This run uses the IHP SG13G2 PDK with a modified .lib file. The gates' delay, capacitance and power values were changed, so the results differ from those of the original IHP SG13G2. The other PDK files (.lef, .gds, wire RC) are unchanged.

## src/rtl/safe_access_ctrl.sv

```systemverilog
// Access-control sequencer for the 4-digit safe: owns the stored password,
// the open/programming/locked/lockout state, the failed-attempt count and the lockout timer.
module safe_access_ctrl #(
   parameter int DIGIT_W        = 3,
   parameter int MAX_TRIES      = 3,
   parameter int LOCKOUT_CYCLES = 100_000_000,
   parameter int TMR_W          = 27
) (
   input  logic                 clk,
   input  logic                 rst,
   input  logic                 prog_p,
   input  logic                 lock_p,
   input  logic                 confirm_p,
   input  logic [4*DIGIT_W-1:0] code,
   output logic                 open,
   output logic                 wrong,
   output logic                 mode,
   output logic                 factory,
   output logic [1:0]           tries_left
);

   typedef enum logic [1:0] {S_OPEN, S_PROG, S_LOCKED, S_LOCKOUT} state_t;

   localparam logic [1:0]       MAX_T    = 2'(MAX_TRIES);
   localparam logic [TMR_W-1:0] TMR_LOAD = TMR_W'(LOCKOUT_CYCLES - 1);

   state_t               state_q, state_d;
   logic [4*DIGIT_W-1:0] pwd_q, pwd_d;
   logic [1:0]           fail_q, fail_d;
   logic [TMR_W-1:0]     tmr_q, tmr_d;
   logic                 open_q, wrong_q, mode_q, factory_q;
   logic [1:0]           tries_q;

   always_comb begin
      state_d = state_q;
      pwd_d   = pwd_q;
      fail_d  = fail_q;
      tmr_d   = tmr_q;
      case (state_q)
         S_OPEN: begin
            // lock wins over prog when both arrive together
            if (lock_p)      state_d = S_LOCKED;
            else if (prog_p) state_d = S_PROG;
         end
         S_PROG: begin
            if (prog_p) begin
               pwd_d   = code;
               state_d = S_OPEN;
            end
         end
         S_LOCKED: begin
            if (confirm_p) begin
               if (code == pwd_q) begin
                  state_d = S_OPEN;
                  fail_d  = 2'd0;
               end else if (fail_q + 2'd1 == MAX_T) begin
                  state_d = S_LOCKOUT;
                  fail_d  = 2'd0;
                  tmr_d   = TMR_LOAD;
               end else begin
                  fail_d = fail_q + 2'd1;
               end
            end
         end
         S_LOCKOUT: begin
            // Loaded with LOCKOUT_CYCLES-1 so the exit lands exactly LOCKOUT_CYCLES edges later
            if (tmr_q == '0) state_d = S_LOCKED;
            else             tmr_d   = tmr_q - 1'b1;
         end
         default: state_d = S_OPEN;
      endcase
   end

   always_ff @(posedge clk or posedge rst) begin
      if (rst) begin
         state_q   <= S_OPEN;
         pwd_q     <= '0;
         fail_q    <= 2'd0;
         tmr_q     <= '0;
         open_q    <= 1'b1;
         wrong_q   <= 1'b0;
         mode_q    <= 1'b0;
         factory_q <= 1'b1;
         tries_q   <= MAX_T;
      end else begin
         state_q   <= state_d;
         pwd_q     <= pwd_d;
         fail_q    <= fail_d;
         tmr_q     <= tmr_d;
         // Status LEDs decode the next state so they change on the triggering edge
         open_q    <= (state_d == S_OPEN);
         wrong_q   <= (state_d == S_LOCKOUT);
         mode_q    <= (state_d == S_PROG);
         factory_q <= (pwd_d == '0);
         tries_q   <= MAX_T - fail_d;
      end
   end

   assign open       = open_q;
   assign wrong      = wrong_q;
   assign mode       = mode_q;
   assign factory    = factory_q;
   assign tries_left = tries_q;

endmodule

```

## config.mk

```make
export PLATFORM = ihp-sg13g2
export DESIGN_NAME = safe_access_ctrl
export DESIGN_NICKNAME = d
export VERILOG_FILES = /design/src/rtl/safe_access_ctrl.sv
export SDC_FILE = /design/constraint.sdc
export NUM_CORES = 1
export LEC_CHECK = 0
export CORE_MARGIN = 22
export CORE_UTILIZATION = 30
export CTS_CLUSTER_SIZE = 8
export DETAILED_ROUTE_END_ITERATION = 12
export DONT_BUFFER_PORTS = 1
export LIB_FILES = /design/modified/sg13g2_stdcell_typ_1p20V_25C.lib
export PLACE_DENSITY = 0.54
export SYNTH_ARGS = -nofsm -noshare
export SYNTH_HDL_FRONTEND = slang
export SYNTH_SLANG_ARGS = --single-unit
```

## constraint.sdc

```tcl
create_clock -name clk -period 1.55 [get_ports clk]
set_clock_uncertainty 0.05 [all_clocks]
set_input_delay 0.2325 -clock clk [delete_from_list [all_inputs] [get_ports clk]]
set_output_delay 0.2325 -clock clk [all_outputs]
set_load 0.01 [all_outputs]
```

## ihp-sg13g2_excerpts/config.mk

```make
# From ihp-sg13g2/config.mk (excerpt)
# A value set with ?= is a default, which the design's own settings replace.
export DONT_USE_CELLS += \
sg13g2_lgcp_1 \
sg13g2_sighold \
sg13g2_slgcp_1 \
sg13g2_dfrbp_2
export MIN_ROUTING_LAYER    ?= Metal2
export MAX_ROUTING_LAYER    ?= Metal5
```

## ihp-sg13g2_excerpts/tech.lef

```lef
# From ihp-sg13g2/lef/sg13g2_tech.lef (excerpt)
LAYER Metal2
  TYPE ROUTING ;
  DIRECTION VERTICAL ;
  PITCH 0.48 ;
  WIDTH 0.20 ;
END Metal2
LAYER Metal3
  TYPE ROUTING ;
  DIRECTION HORIZONTAL ;
  PITCH 0.42 ;
  WIDTH 0.20 ;
END Metal3
LAYER Metal4
  TYPE ROUTING ;
  DIRECTION VERTICAL ;
  PITCH 0.48 ;
  WIDTH 0.20 ;
END Metal4
LAYER Metal5
  TYPE ROUTING ;
  DIRECTION HORIZONTAL ;
  PITCH 0.42 ;
  WIDTH 0.20 ;
END Metal5
# From ihp-sg13g2/lef/sg13g2_stdcell.lef (excerpt)
SITE CoreSite
  CLASS CORE ;
  SIZE 0.48 BY 3.78 ;
END CoreSite
```

## ihp-sg13g2_excerpts/setRC.tcl

```tcl
# From ihp-sg13g2/setRC.tcl (excerpt)
# Resistance in kohm and capacitance in pF, per um of wire. Final timing uses extracted values instead.
set_layer_rc -layer Metal2 -resistance 2.53519E-03 -capacitance 1.69121E-04
set_layer_rc -layer Metal3 -resistance 1.54329E-03 -capacitance 1.82832E-04
set_layer_rc -layer Metal4 -resistance 6.31424E-04 -capacitance 1.66454E-04
set_layer_rc -layer Metal5 -resistance 6.84051E-04 -capacitance 8.57431E-05
set_wire_rc -signal -resistance 2.07259E-03 -capacitance 1.73072E-04
set_wire_rc -clock -resistance 2.48603E-03 -capacitance 1.44812E-04
```

## ihp-sg13g2_excerpts/modified/cells.lib

```liberty
/* modified .lib (not the original values) */
/* An excerpt, not the whole library; the values are the modified ones that the flow read. Cells:
   for some kinds of gate, the type with the most instances after synthesis. It also covers part of
   the worst setup path after synthesis. Some of that path's arcs have their delay table, with only
   the index points near the path's slews and loads. The other tables are samples, cut to their
   first index points. Everything else is left out. */
/* /design/modified/sg13g2_stdcell_typ_1p20V_25C.lib (modified) */
library (sg13g2_stdcell_typ_1p20V_25C) {
  delay_model : table_lookup;
  capacitive_load_unit (1,pf);
  leakage_power_unit : "1pW";
  time_unit : "1ns";
  voltage_unit : "1V";
  nom_voltage : 1.2;
  power_lut_template (POWER_7x7ds1) {
    variable_1 : input_transition_time;
    variable_2 : total_output_net_capacitance;
  }
  lu_table_template (TIMING_DELAY_7x7ds1) {
    variable_1 : input_net_transition;
    variable_2 : total_output_net_capacitance;
  }
  power_lut_template (passive_POWER_7x1ds1) {
    variable_1 : input_transition_time;
  }
  cell (sg13g2_a21oi_2) {
    area : 14.5152;
    pin (Y) {
      direction : "output";
      function : "!((A1*A2)+B1)";
      timing () {
        related_pin : "A2";
        timing_sense : negative_unate;
        timing_type : combinational;
        cell_fall (TIMING_DELAY_7x7ds1) {
          index_1 ("0.0186, 0.0966, 0.174");
          index_2 ("0.001, 0.0468");
          values ( \
            "0.0386888, 0.131029", \
            "0.0652655, 0.166546", \
            "0.0823048, 0.197201" \
          );
        }
      }
    }
    pin (A1) {
      direction : "input";
      capacitance : 0.00715004;
      rise_capacitance : 0.00708248;
      fall_capacitance : 0.00721759;
    }
    pin (A2) {
      direction : "input";
      capacitance : 0.00747874;
      rise_capacitance : 0.00759077;
      fall_capacitance : 0.00736672;
    }
    pin (B1) {
      direction : "input";
      capacitance : 0.00693734;
      rise_capacitance : 0.00711143;
      fall_capacitance : 0.00676323;
    }
  }
  cell (sg13g2_a221oi_1) {
    area : 14.5152;
    cell_leakage_power : 85.2422;
    pin (Y) {
      direction : "output";
      function : "!((A1*A2)+(B1*B2)+C1)";
      internal_power () {
        related_pin : "C1";
        rise_power (POWER_7x7ds1) {
          index_1 ("0.0186, 0.0966");
          index_2 ("0.001, 0.0234, 0.039");
          values ( \
            "0.00375613, 0.00407106, 0.00407211", \
            "0.00361172, 0.00383019, 0.00386505" \
          );
        }
      }
    }
    pin (A1) {
      direction : "input";
      capacitance : 0.00364886;
      rise_capacitance : 0.00361774;
      fall_capacitance : 0.00367998;
    }
    pin (A2) {
      direction : "input";
      capacitance : 0.00369304;
      rise_capacitance : 0.00375243;
      fall_capacitance : 0.00363365;
    }
    pin (B1) {
      direction : "input";
      capacitance : 0.00359717;
      rise_capacitance : 0.00358694;
      fall_capacitance : 0.00360741;
    }
    pin (B2) {
      direction : "input";
      capacitance : 0.00371533;
      rise_capacitance : 0.00379486;
      fall_capacitance : 0.00363581;
    }
    pin (C1) {
      direction : "input";
      capacitance : 0.00351276;
      rise_capacitance : 0.00360805;
      fall_capacitance : 0.00341747;
    }
  }
  cell (sg13g2_and2_1) {
    area : 9.072;
    cell_leakage_power : 118.345;
    pin (X) {
      direction : "output";
      function : "(A*B)";
    }
    pin (A) {
      direction : "input";
      capacitance : 0.00205947;
      rise_capacitance : 0.00206094;
      fall_capacitance : 0.002058;
    }
    pin (B) {
      direction : "input";
      capacitance : 0.00205426;
      rise_capacitance : 0.0020975;
      fall_capacitance : 0.00201102;
    }
  }
  cell (sg13g2_and4_1) {
    area : 14.5152;
    pin (X) {
      direction : "output";
      function : "(A*B*C*D)";
      timing () {
        related_pin : "D";
        timing_sense : positive_unate;
        timing_type : combinational;
        cell_rise (TIMING_DELAY_7x7ds1) {
          index_1 ("0.0966, 0.174, 0.3294");
          index_2 ("0.001, 0.0234, 0.039");
          values ( \
            "0.169295, 0.253356, 0.29921", \
            "0.190028, 0.275146, 0.320989", \
            "0.221904, 0.30976, 0.356408" \
          );
        }
      }
    }
    pin (A) {
      direction : "input";
      capacitance : 0.00191951;
      rise_capacitance : 0.00190868;
      fall_capacitance : 0.00193034;
    }
    pin (B) {
      direction : "input";
      capacitance : 0.00202159;
      rise_capacitance : 0.00204951;
      fall_capacitance : 0.00199366;
    }
    pin (C) {
      direction : "input";
      capacitance : 0.00201786;
      rise_capacitance : 0.00205333;
      fall_capacitance : 0.0019824;
    }
    pin (D) {
      direction : "input";
      capacitance : 0.00202431;
      rise_capacitance : 0.00206742;
      fall_capacitance : 0.0019812;
    }
  }
  cell (sg13g2_buf_1) {
    area : 7.2576;
    cell_leakage_power : 115.833;
    pin (X) {
      direction : "output";
      function : "A";
    }
    pin (A) {
      direction : "input";
      capacitance : 0.0028066;
      rise_capacitance : 0.00284299;
      fall_capacitance : 0.00277022;
    }
  }
  cell (sg13g2_buf_4) {
    area : 14.5152;
    pin (X) {
      direction : "output";
      function : "A";
      timing () {
        related_pin : "A";
        timing_sense : positive_unate;
        timing_type : combinational;
        cell_fall (TIMING_DELAY_7x7ds1) {
          index_1 ("0.0186, 0.0966, 0.174");
          index_2 ("0.001, 0.0936");
          values ( \
            "0.0543268, 0.110182", \
            "0.0868652, 0.143598", \
            "0.108337, 0.166884" \
          );
        }
      }
    }
    pin (A) {
      direction : "input";
      capacitance : 0.00459067;
      rise_capacitance : 0.00478541;
      fall_capacitance : 0.00439594;
    }
  }
  cell (sg13g2_dfrbpq_1) {
    area : 48.9888;
    cell_leakage_power : 520.726;
    pin (Q) {
      direction : "output";
      function : "IQ";
      timing () {
        related_pin : "CLK";
        timing_sense : non_unate;
        timing_type : rising_edge;
        cell_fall (TIMING_DELAY_7x7ds1) {
          index_1 ("0.0186, 0.0966");
          index_2 ("0.001, 0.0234");
          values ( \
            "0.189771, 0.257215", \
            "0.23603, 0.303629" \
          );
        }
      }
    }
    pin (CLK) {
      direction : "input";
      capacitance : 0.00224344;
      rise_capacitance : 0.00240517;
      fall_capacitance : 0.00205475;
      internal_power () {
        rise_power (passive_POWER_7x1ds1) {
          index_1 ("0.0186, 0.0966");
          values ( \
            "0.0107154, 0.0103407" \
          );
        }
      }
    }
    pin (D) {
      direction : "input";
      capacitance : 0.00114989;
      rise_capacitance : 0.00114172;
      fall_capacitance : 0.00115807;
    }
    pin (RESET_B) {
      direction : "input";
      capacitance : 0.00412019;
      rise_capacitance : 0.00412824;
      fall_capacitance : 0.00411349;
    }
    ff (IQ,IQN) {
      clear : "RESET_B'";
      clocked_on : "CLK";
      next_state : "D";
    }
  }
  cell (sg13g2_inv_1) {
    area : 5.4432;
    cell_leakage_power : 66.7834;
    pin (Y) {
      direction : "output";
      function : "!(A)";
      timing () {
        related_pin : "A";
        timing_sense : negative_unate;
        timing_type : combinational;
        cell_rise (TIMING_DELAY_7x7ds1) {
          index_1 ("0.0186, 0.0966");
          index_2 ("0.001, 0.0234, 0.039");
          values ( \
            "0.0273511, 0.112913, 0.170422", \
            "0.0529784, 0.169414, 0.229215" \
          );
        }
      }
    }
    pin (A) {
      direction : "input";
      capacitance : 0.00272408;
      rise_capacitance : 0.00277324;
      fall_capacitance : 0.00267492;
    }
  }
  cell (sg13g2_mux2_1) {
    area : 18.144;
    cell_leakage_power : 133.023;
    pin (X) {
      direction : "output";
      function : "(!S*A0)+(S*A1)";
      timing () {
        related_pin : "A0";
        timing_sense : positive_unate;
        timing_type : combinational;
        cell_rise (TIMING_DELAY_7x7ds1) {
          index_1 ("0.0186, 0.0966, 0.174");
          index_2 ("0.001, 0.0234, 0.039");
          values ( \
            "0.0583219, 0.110455, 0.143224", \
            "0.0845385, 0.136917, 0.169757", \
            "0.102379, 0.155416, 0.188362" \
          );
        }
      }
    }
    pin (A0) {
      direction : "input";
      capacitance : 0.00278055;
      rise_capacitance : 0.00282301;
      fall_capacitance : 0.00273808;
    }
    pin (A1) {
      direction : "input";
      capacitance : 0.00288461;
      rise_capacitance : 0.0029269;
      fall_capacitance : 0.00284232;
    }
    pin (S) {
      direction : "input";
      capacitance : 0.00505031;
      rise_capacitance : 0.00509659;
      fall_capacitance : 0.00500403;
    }
  }
  cell (sg13g2_nand2_1) {
    area : 7.2576;
    cell_leakage_power : 44.6851;
    pin (Y) {
      direction : "output";
      function : "!(A*B)";
      timing () {
        related_pin : "A";
        timing_sense : negative_unate;
        timing_type : combinational;
        cell_rise (TIMING_DELAY_7x7ds1) {
          index_1 ("0.0186, 0.0966");
          index_2 ("0.001, 0.0234, 0.039");
          values ( \
            "0.0195375, 0.0746999, 0.111883", \
            "0.0375868, 0.111381, 0.14989" \
          );
        }
      }
    }
    pin (A) {
      direction : "input";
      capacitance : 0.00274163;
      rise_capacitance : 0.00278126;
      fall_capacitance : 0.00270201;
    }
    pin (B) {
      direction : "input";
      capacitance : 0.00282921;
      rise_capacitance : 0.00294123;
      fall_capacitance : 0.00271719;
    }
  }
  cell (sg13g2_nor2_1) {
    area : 7.2576;
    cell_leakage_power : 60.5342;
    pin (Y) {
      direction : "output";
      function : "!(A+B)";
      timing () {
        related_pin : "B";
        timing_sense : negative_unate;
        timing_type : combinational;
        cell_rise (TIMING_DELAY_7x7ds1) {
          index_1 ("0.0186, 0.0966");
          index_2 ("0.001, 0.0234");
          values ( \
            "0.0435958, 0.206497", \
            "0.0717315, 0.249921" \
          );
        }
      }
      internal_power () {
        related_pin : "B";
        rise_power (POWER_7x7ds1) {
          index_1 ("0.0186, 0.0966, 0.174");
          index_2 ("0.001, 0.0234, 0.039");
          values ( \
            "0.00270526, 0.00321125, 0.00321429", \
            "0.00260423, 0.00290449, 0.00294751", \
            "0.00279085, 0.0028777, 0.00290076" \
          );
        }
      }
    }
    pin (A) {
      direction : "input";
      capacitance : 0.00346638;
      rise_capacitance : 0.00343389;
      fall_capacitance : 0.00349887;
    }
    pin (B) {
      direction : "input";
      capacitance : 0.00332773;
      rise_capacitance : 0.00341176;
      fall_capacitance : 0.00324369;
    }
  }
  cell (sg13g2_nor4_2) {
    area : 21.7728;
    pin (Y) {
      direction : "output";
      function : "!(A+B+C+D)";
      timing () {
        related_pin : "B";
        timing_sense : negative_unate;
        timing_type : combinational;
        cell_rise (TIMING_DELAY_7x7ds1) {
          index_1 ("0.0186, 0.0966, 0.174");
          index_2 ("0.001, 0.0468, 0.078");
          values ( \
            "0.130874, 0.468887, 0.695839", \
            "0.16208, 0.501727, 0.729133", \
            "0.182389, 0.527845, 0.755732" \
          );
        }
      }
    }
    pin (A) {
      direction : "input";
      capacitance : 0.00656512;
      rise_capacitance : 0.00648928;
      fall_capacitance : 0.00664096;
    }
    pin (B) {
      direction : "input";
      capacitance : 0.00651756;
      rise_capacitance : 0.00649778;
      fall_capacitance : 0.00653733;
    }
    pin (C) {
      direction : "input";
      capacitance : 0.00646615;
      rise_capacitance : 0.00649817;
      fall_capacitance : 0.00643413;
    }
    pin (D) {
      direction : "input";
      capacitance : 0.00630873;
      rise_capacitance : 0.0065193;
      fall_capacitance : 0.00609816;
    }
  }
  cell (sg13g2_o21ai_1) {
    area : 9.072;
    cell_leakage_power : 112.71;
    pin (Y) {
      direction : "output";
      function : "!((A1+A2)*B1)";
      timing () {
        related_pin : "A1";
        timing_sense : negative_unate;
        timing_type : combinational;
        cell_rise (TIMING_DELAY_7x7ds1) {
          index_1 ("0.0186, 0.0966");
          index_2 ("0.001, 0.0234, 0.039");
          values ( \
            "0.0782046, 0.261644, 0.387251", \
            "0.111558, 0.299557, 0.425496" \
          );
        }
      }
    }
    pin (A1) {
      direction : "input";
      capacitance : 0.00269724;
      rise_capacitance : 0.00277134;
      fall_capacitance : 0.00262314;
    }
    pin (A2) {
      direction : "input";
      capacitance : 0.00267248;
      rise_capacitance : 0.00282203;
      fall_capacitance : 0.00252293;
    }
    pin (B1) {
      direction : "input";
      capacitance : 0.0025677;
      rise_capacitance : 0.0026397;
      fall_capacitance : 0.00249571;
    }
  }
  cell (sg13g2_or3_1) {
    area : 12.7008;
    cell_leakage_power : 132.896;
    pin (X) {
      direction : "output";
      function : "(A+B+C)";
      timing () {
        related_pin : "A";
        timing_sense : positive_unate;
        timing_type : combinational;
        cell_rise (TIMING_DELAY_7x7ds1) {
          index_1 ("0.0186, 0.0966, 0.174");
          index_2 ("0.001, 0.0234");
          values ( \
            "0.0522907, 0.10708", \
            "0.085408, 0.140516", \
            "0.107924, 0.163916" \
          );
        }
      }
    }
    pin (A) {
      direction : "input";
      capacitance : 0.00223104;
      rise_capacitance : 0.00224014;
      fall_capacitance : 0.00222195;
    }
    pin (B) {
      direction : "input";
      capacitance : 0.00217376;
      rise_capacitance : 0.00220537;
      fall_capacitance : 0.00214216;
    }
    pin (C) {
      direction : "input";
      capacitance : 0.00206665;
      rise_capacitance : 0.00214948;
      fall_capacitance : 0.00198383;
    }
  }
  cell (sg13g2_xor2_1) {
    area : 14.5152;
    cell_leakage_power : 103.498;
    pin (X) {
      direction : "output";
      function : "(A^B)";
      timing () {
        related_pin : "A";
        timing_sense : non_unate;
        timing_type : combinational;
        cell_rise (TIMING_DELAY_7x7ds1) {
          index_1 ("0.0186, 0.0966");
          index_2 ("0.001, 0.0234");
          values ( \
            "0.0546154, 0.17732", \
            "0.0812258, 0.208103" \
          );
        }
      }
    }
    pin (A) {
      direction : "input";
      capacitance : 0.00666451;
      rise_capacitance : 0.00674383;
      fall_capacitance : 0.00658518;
    }
    pin (B) {
      direction : "input";
      capacitance : 0.00595731;
      rise_capacitance : 0.00605145;
      fall_capacitance : 0.00586316;
    }
  }
}
```

# results with the modified .lib
# After elaboration in Yosys (flattened, before gate mapping)

Index checks and enable logic that the tools add are counted.

Logic and storage cells: 48
Output and inout bits: 6
Input port bits: 17
Flip-flop bits (word level): 49

Equality and inequality tests: 11
Reduce and logical (&&, ||, !) cells: 6
Add/sub/neg operators: 3
Mux-type cells: 19

Operators with widths:

| cell                                                                   | count |
|---|---|
| 27-bit two-way mux                                                     | 4 |
| 27-bit case mux with 2 select lines                                    | 1 |
| 27-bit logical NOT                                                     | 1 |
| 27-bit by 1-bit subtractor with 27-bit output (second input constant)  | 1 |
| 12-bit two-way mux                                                     | 2 |
| 2-bit two-way mux                                                      | 11 |
| 12-bit equality test                                                   | 1 |
| 12-bit logical NOT                                                     | 1 |
| 2-bit equality test (second input constant)                            | 4 |
| 2-bit != test (second input constant)                                  | 4 |
| 2-bit case mux with 4 select lines                                     | 1 |
| 5-bit AND reduction                                                    | 1 |
| 2-bit by 1-bit equality test with 1-bit output (second input constant) | 2 |
| 2-bit logical NOT                                                      | 2 |
| 2-bit by 1-bit adder with 2-bit output (second input constant)         | 1 |
| 2-bit nonzero test                                                     | 1 |
| 2-bit subtractor (first input constant)                                | 1 |

# Depth between registers and ports, before layout

Depth in word-level cells: 7
Depth in mapped cells: 6

# Least setup slack after synthesis

OpenSTA, ideal clock, no wires.

Path kind: flip-flop to flip-flop
Start point: reg tmr_q[2]
End point: reg tmr_q[14]
Setup time: 168 ps
Stages on the path, launching flop included: 7
Data arrival time: 1122 ps
Slack: 210 ps
Period minus slack after synthesis: 1340 ps
Path buffers: 1
Data required time: 1332 ps
Cell sequence: dfrbpq_1 > nor4_2 > and4_1 > a21oi_2 > buf_4 > nor2_1 > a221oi_1

Cells in the longest elaborated chain, start to end: 3
Elaborated cells between the ends (all ways): 6
Those cells by class: add/sub: 1; eq/ne: 1; mux: 2; reduce/logical: 2

RTL lines:

| what                                                                                       | line   | RTL |
|---|---|---|
| start, declared                                                                            | 30     | `logic [TMR_W-1:0] tmr_q, tmr_d;` |
| start signal, assigned                                                                     | 89     | `tmr_q <= tmr_d;` |
| 27-bit by 1-bit subtractor with 27-bit output / 27-bit logical NOT (equally long branches) | 68, 67 |  |
| 27-bit two-way mux / 2-bit != test (equally long branches)                                 | n/a    |  |
| 27-bit case mux with 2 select lines / 5-bit AND reduction (equally long branches)          | n/a    |  |

Several ways; a longest one is shown, not always the timed one. The select of a mux whose other input is x is not followed.
A chain may end at the register's enable or synchronous reset.

# Worst setup path after layout

Start point: reg tmr_q[13]
End point: reg tmr_q[5]

Cells in the longest elaborated chain, start to end: 3

RTL lines:

| what                                 | line | RTL |
|---|---|---|
| 27-bit logical NOT                   | 67   | `if (tmr_q == '0) state_d = S_LOCKED;` |
| 2-bit != test (no source line)       | n/a  |  |
| 5-bit AND reduction (no source line) | n/a  |  |

No other way between the ends.

# Cells and area after synthesis, for the excerpt's cell types

Instances and area:

| cell type                     | count | total area (um^2) |
|---|---|---|
| dfrbpq_1                      | 49    | 2400.5 |
| nor2_1                        | 30    | 217.7 |
| inv_1                         | 22    | 119.8 |
| a221oi_1                      | 18    | 261.3 |
| nand2_1                       | 13    | 94.3 |
| mux2_1                        | 12    | 217.7 |
| xor2_1                        | 12    | 174.2 |
| buf_1                         | 11    | 79.8 |
| and2_1                        | 10    | 90.7 |
| o21ai_1                       | 10    | 90.7 |
| nor4_2                        | 5     | 108.9 |
| and4_1                        | 4     | 58.1 |
| or3_1                         | 3     | 38.1 |
| a21oi_2                       | 2     | 29.0 |
| buf_4                         | 2     | 29.0 |
| types not in the excerpt (17) | 88    | 914.3 |
| total                         | 291   | 4924.2 |

# Worst setup path after synthesis, arc by arc

OpenSTA, ideal clock, no wires.

Path kind: flip-flop to flip-flop
Launch clock arrival: 0.0000 ns

Arcs:

| cell type | pins   | edge in and out | input transition (ns) | fanout | load (pF) | cell delay (ns) |
|---|---|---|---|---|---|---|
| dfrbpq_1  | CLK->Q | rise->fall      | 0.0000                | 6      | 0.0229    | 0.2446 |
| nor4_2    | B->Y   | fall->rise      | 0.0950                | 5      | 0.0130    | 0.2506 |
| and4_1    | D->X   | rise->rise      | 0.2150                | 3      | 0.0168    | 0.2588 |
| a21oi_2   | A2->Y  | rise->fall      | 0.0948                | 9      | 0.0290    | 0.1264 |
| buf_4     | A->X   | fall->fall      | 0.1032                | 10     | 0.0334    | 0.1086 |
| nor2_1    | B->Y   | fall->rise      | 0.0368                | 1      | 0.0036    | 0.0694 |
| a221oi_1  | B1->Y  | rise->fall      | 0.0697                | 1      | 0.0012    | 0.0637 |

Data arrival time: 1.1222 ns
Data required time: 1.3324 ns
Slack: 0.2103 ns

# results with the modified .lib
==> flow_metrics.tcl <==
set metrics [dict create \
    core_mm2 0.0159 \
    fmax_ghz 0.672 \
    fillCellCount 1038 \
    wl_per_cell_um 26.3 \
    crit_arrival_ns 1.47 \
    hold-path-endpoint "pwd_q[11]$_DFF_PP0_" \
    grt_overflow 0 \
    p_leak_nw 367 \
    ios 23 \
    route.metal3.wl_um 4210 \
    rrSetupSlack_ns 0.06 \
    ys_top_cells_by_count "dfrbpq_1, nor2_1, inv_1, nor3_1, a221oi_1" \
    synth.most_common_cell "dfrbpq_1" \
    initial_core_util_pct 30.9 \
    post-route-drc-count 0 \
    fanout_violations 0 \
    hold_ws_ns 0.103 \
    drv_cap 0 \
    r2r_end "tmr_q[5]$_DFFE_PP0P_" \
    dp_slack_ns 0.00495 \
    dpl.cell_count 325 \
    grt_pass1_wl_um 14300 \
    syn_area_per_cell_um2 16.9 \
    yosysUniqueCellTypes 32 \
    final_hold_viol_count 0 \
    yosysTopAreaCell "dfrbpq_1" \
    power_mw 3.32 \
    relSlewSlack_pct 89.3 \
    synth.net_count 308 \
    cts.sinks 49 \
    fin_cells 345 \
    grt_pass1_vias 2289 \
    num_antenna_cells 0 \
    die_w_um 172 \
    dpl_cell_area_mm2 0.00518 \
    ant_nets 0 \
    endpoint_kind "register" \
    grt_max_degree 9 \
    synth_cells 291 \
    io_buffers 0 \
    synth_area_leaders "dfrbpq_1, a221oi_1, nor2_1" \
    synth-seq-area-share_pct 48.7 \
    synthFlopType "dfrbpq_1" \
    finalWeightedCongestion 0.459 \
    p_per_area_mw_per_mm2 613 \
    viasPerCell 6.50 \
    clk_pin_slew_ns 0.04 \
    dpl.hpwl_um 6950 \
    synth_top_area_share_pct 48.7 \
    cts_htree_levels 3 \
    fp.dieH_um 172 \
    track_usage_pct 4.27 \
    critPathMaxFanout 7 \
    synth_area_mm2 0.00492 \
    finalMaxSlewViolations 0 \
    cp-startpoint "tmr_q[13]$_DFFE_PP0P_" \
    ir_drop_mv 7.30 \
    min_from "code[11]" \
    clock_latency_ns 0.21 \
    layout_setup_ws_ns 0.0619 \
    drt_pass1_iterations 6 \
    first_iter_violations 95 \
    dr_total_vias 2241 \
    root_buffer "buf_4" \
    clk_path_buf_depth 2 \
    metal4_length_um 76 \
    wl_metal2_um 4780 \
    min_period_over_period_pct 96.0 \
    ys_ff_latch 49 \
    crit_required_ns 1.54 \
    antenna_found_initial 0 \
    regArea_mm2 0.00240 \
    setup_tns_ns 0 \
    hold_path_class "in2reg" \
    holdPathStages 1 \
    fin_util_pct 34.0 \
    cts_buffers 9 \
    final_nets 357 \
    multi_input_area_mm2 0.00230 \
    criticalPathCategory "reg2reg" \
    dieArea_mm2 0.0296 \
    routed_wl_um 9070 \
    tightest_slew_ns 0.269 \
    start_kind "register" \
    final_area_mm2 0.00541 \
    taps 0 \
    period_needed_ns 1.49 \
    cts_tree "built" \
    r2r_start "tmr_q[13]$_DFFE_PP0P_" \
    setup_viol 0 \
    status "finished clean" \
    ff2ff_path_depth 6 \
    drive_gt1_share_pct 10.1 \
    syn_to_final_growth_pct 9.84 \
    std_cell_rows 33 \
    ys_warn_count 1 \
]
cell usage in the layout (no fill, tap or decap), drive strengths merged:
master  instances
and4            4
xor2           12
a21o            4
nor2b           1
nand4           6
or4             1
nor4           16
nand2          15
or3             3
nor2           30
and3            7
dfrbpq         49
a221oi         18
nand3b          2
a21oi          16
a22oi           3
buf            61
mux2           12
nand2b          5
o21ai          10
nor3           22
or2             1
nand3           7
and2           10
inv            30
kinds of logic after synthesis:
family	synth area share (%)
and+or+nand+nor	26.2
AOI/OAI and AO/OA	12.0
DFF	48.7
buffers and inverters	5.05
xor gates and xnor gates	3.54
muxes	4.42
how the worst max path moves through the flow:
stage,end
after global routing,tmr_q[5]$_DFFE_PP0P_
final,tmr_q[5]$_DFFE_PP0P_
after floorplan,factory$_DFF_PP1_
after CTS,tmr_q[5]$_DFFE_PP0P_
after global placement,tmr_q[6]$_DFFE_PP0P_
after detailed placement,tmr_q[5]$_DFFE_PP0P_
cell type report:
type,count,share of cell area [%]
clock inverter,7,0.704
multi-input combinational,205,42.5
inverter,23,2.42
sequential,49,44.4
timing repair buffer,52,7.55
clock buffer,9,2.42
per-layer routing:
metal   track usage (%)  part of all wire (%)  up-vias
Metal1                -                     -     1193
Metal3             7.30                    46       13
Metal5                0                     0        -
Metal4                0                  0.84        0
Metal2             10.1                    53     1035
timing repair:
item,4_1_cts,5_1_grt
setup endpoints to repair,2,19
resized for setup,1,3
pin swaps,0,3
hold buffers,0,0
setup buffers,0,4
critical path, cell delays in order, from the launching register on:
cell and delay [ns]:
dfrbpq_1 0.23, nor4_2 0.27, and4_2 0.28, a21oi_2 0.12
buf_1 0.14, and2_1 0.10, a221oi_1 0.12
flip-flops by register name (all words and copies together) (netlist names):
name,flops
fail_q,2
factory,1
wrong,1
open,1
state_q,2
tmr_q,27
mode,1
pwd_q,12
tries_left,2
where the power goes:
part / switching, mW / internal [mW]
sequential: 0.0960 / 1.89
clock: 0.280 / 0.250
combinational: 0.477 / 0.327
Power figures use the tool's default switching activity.
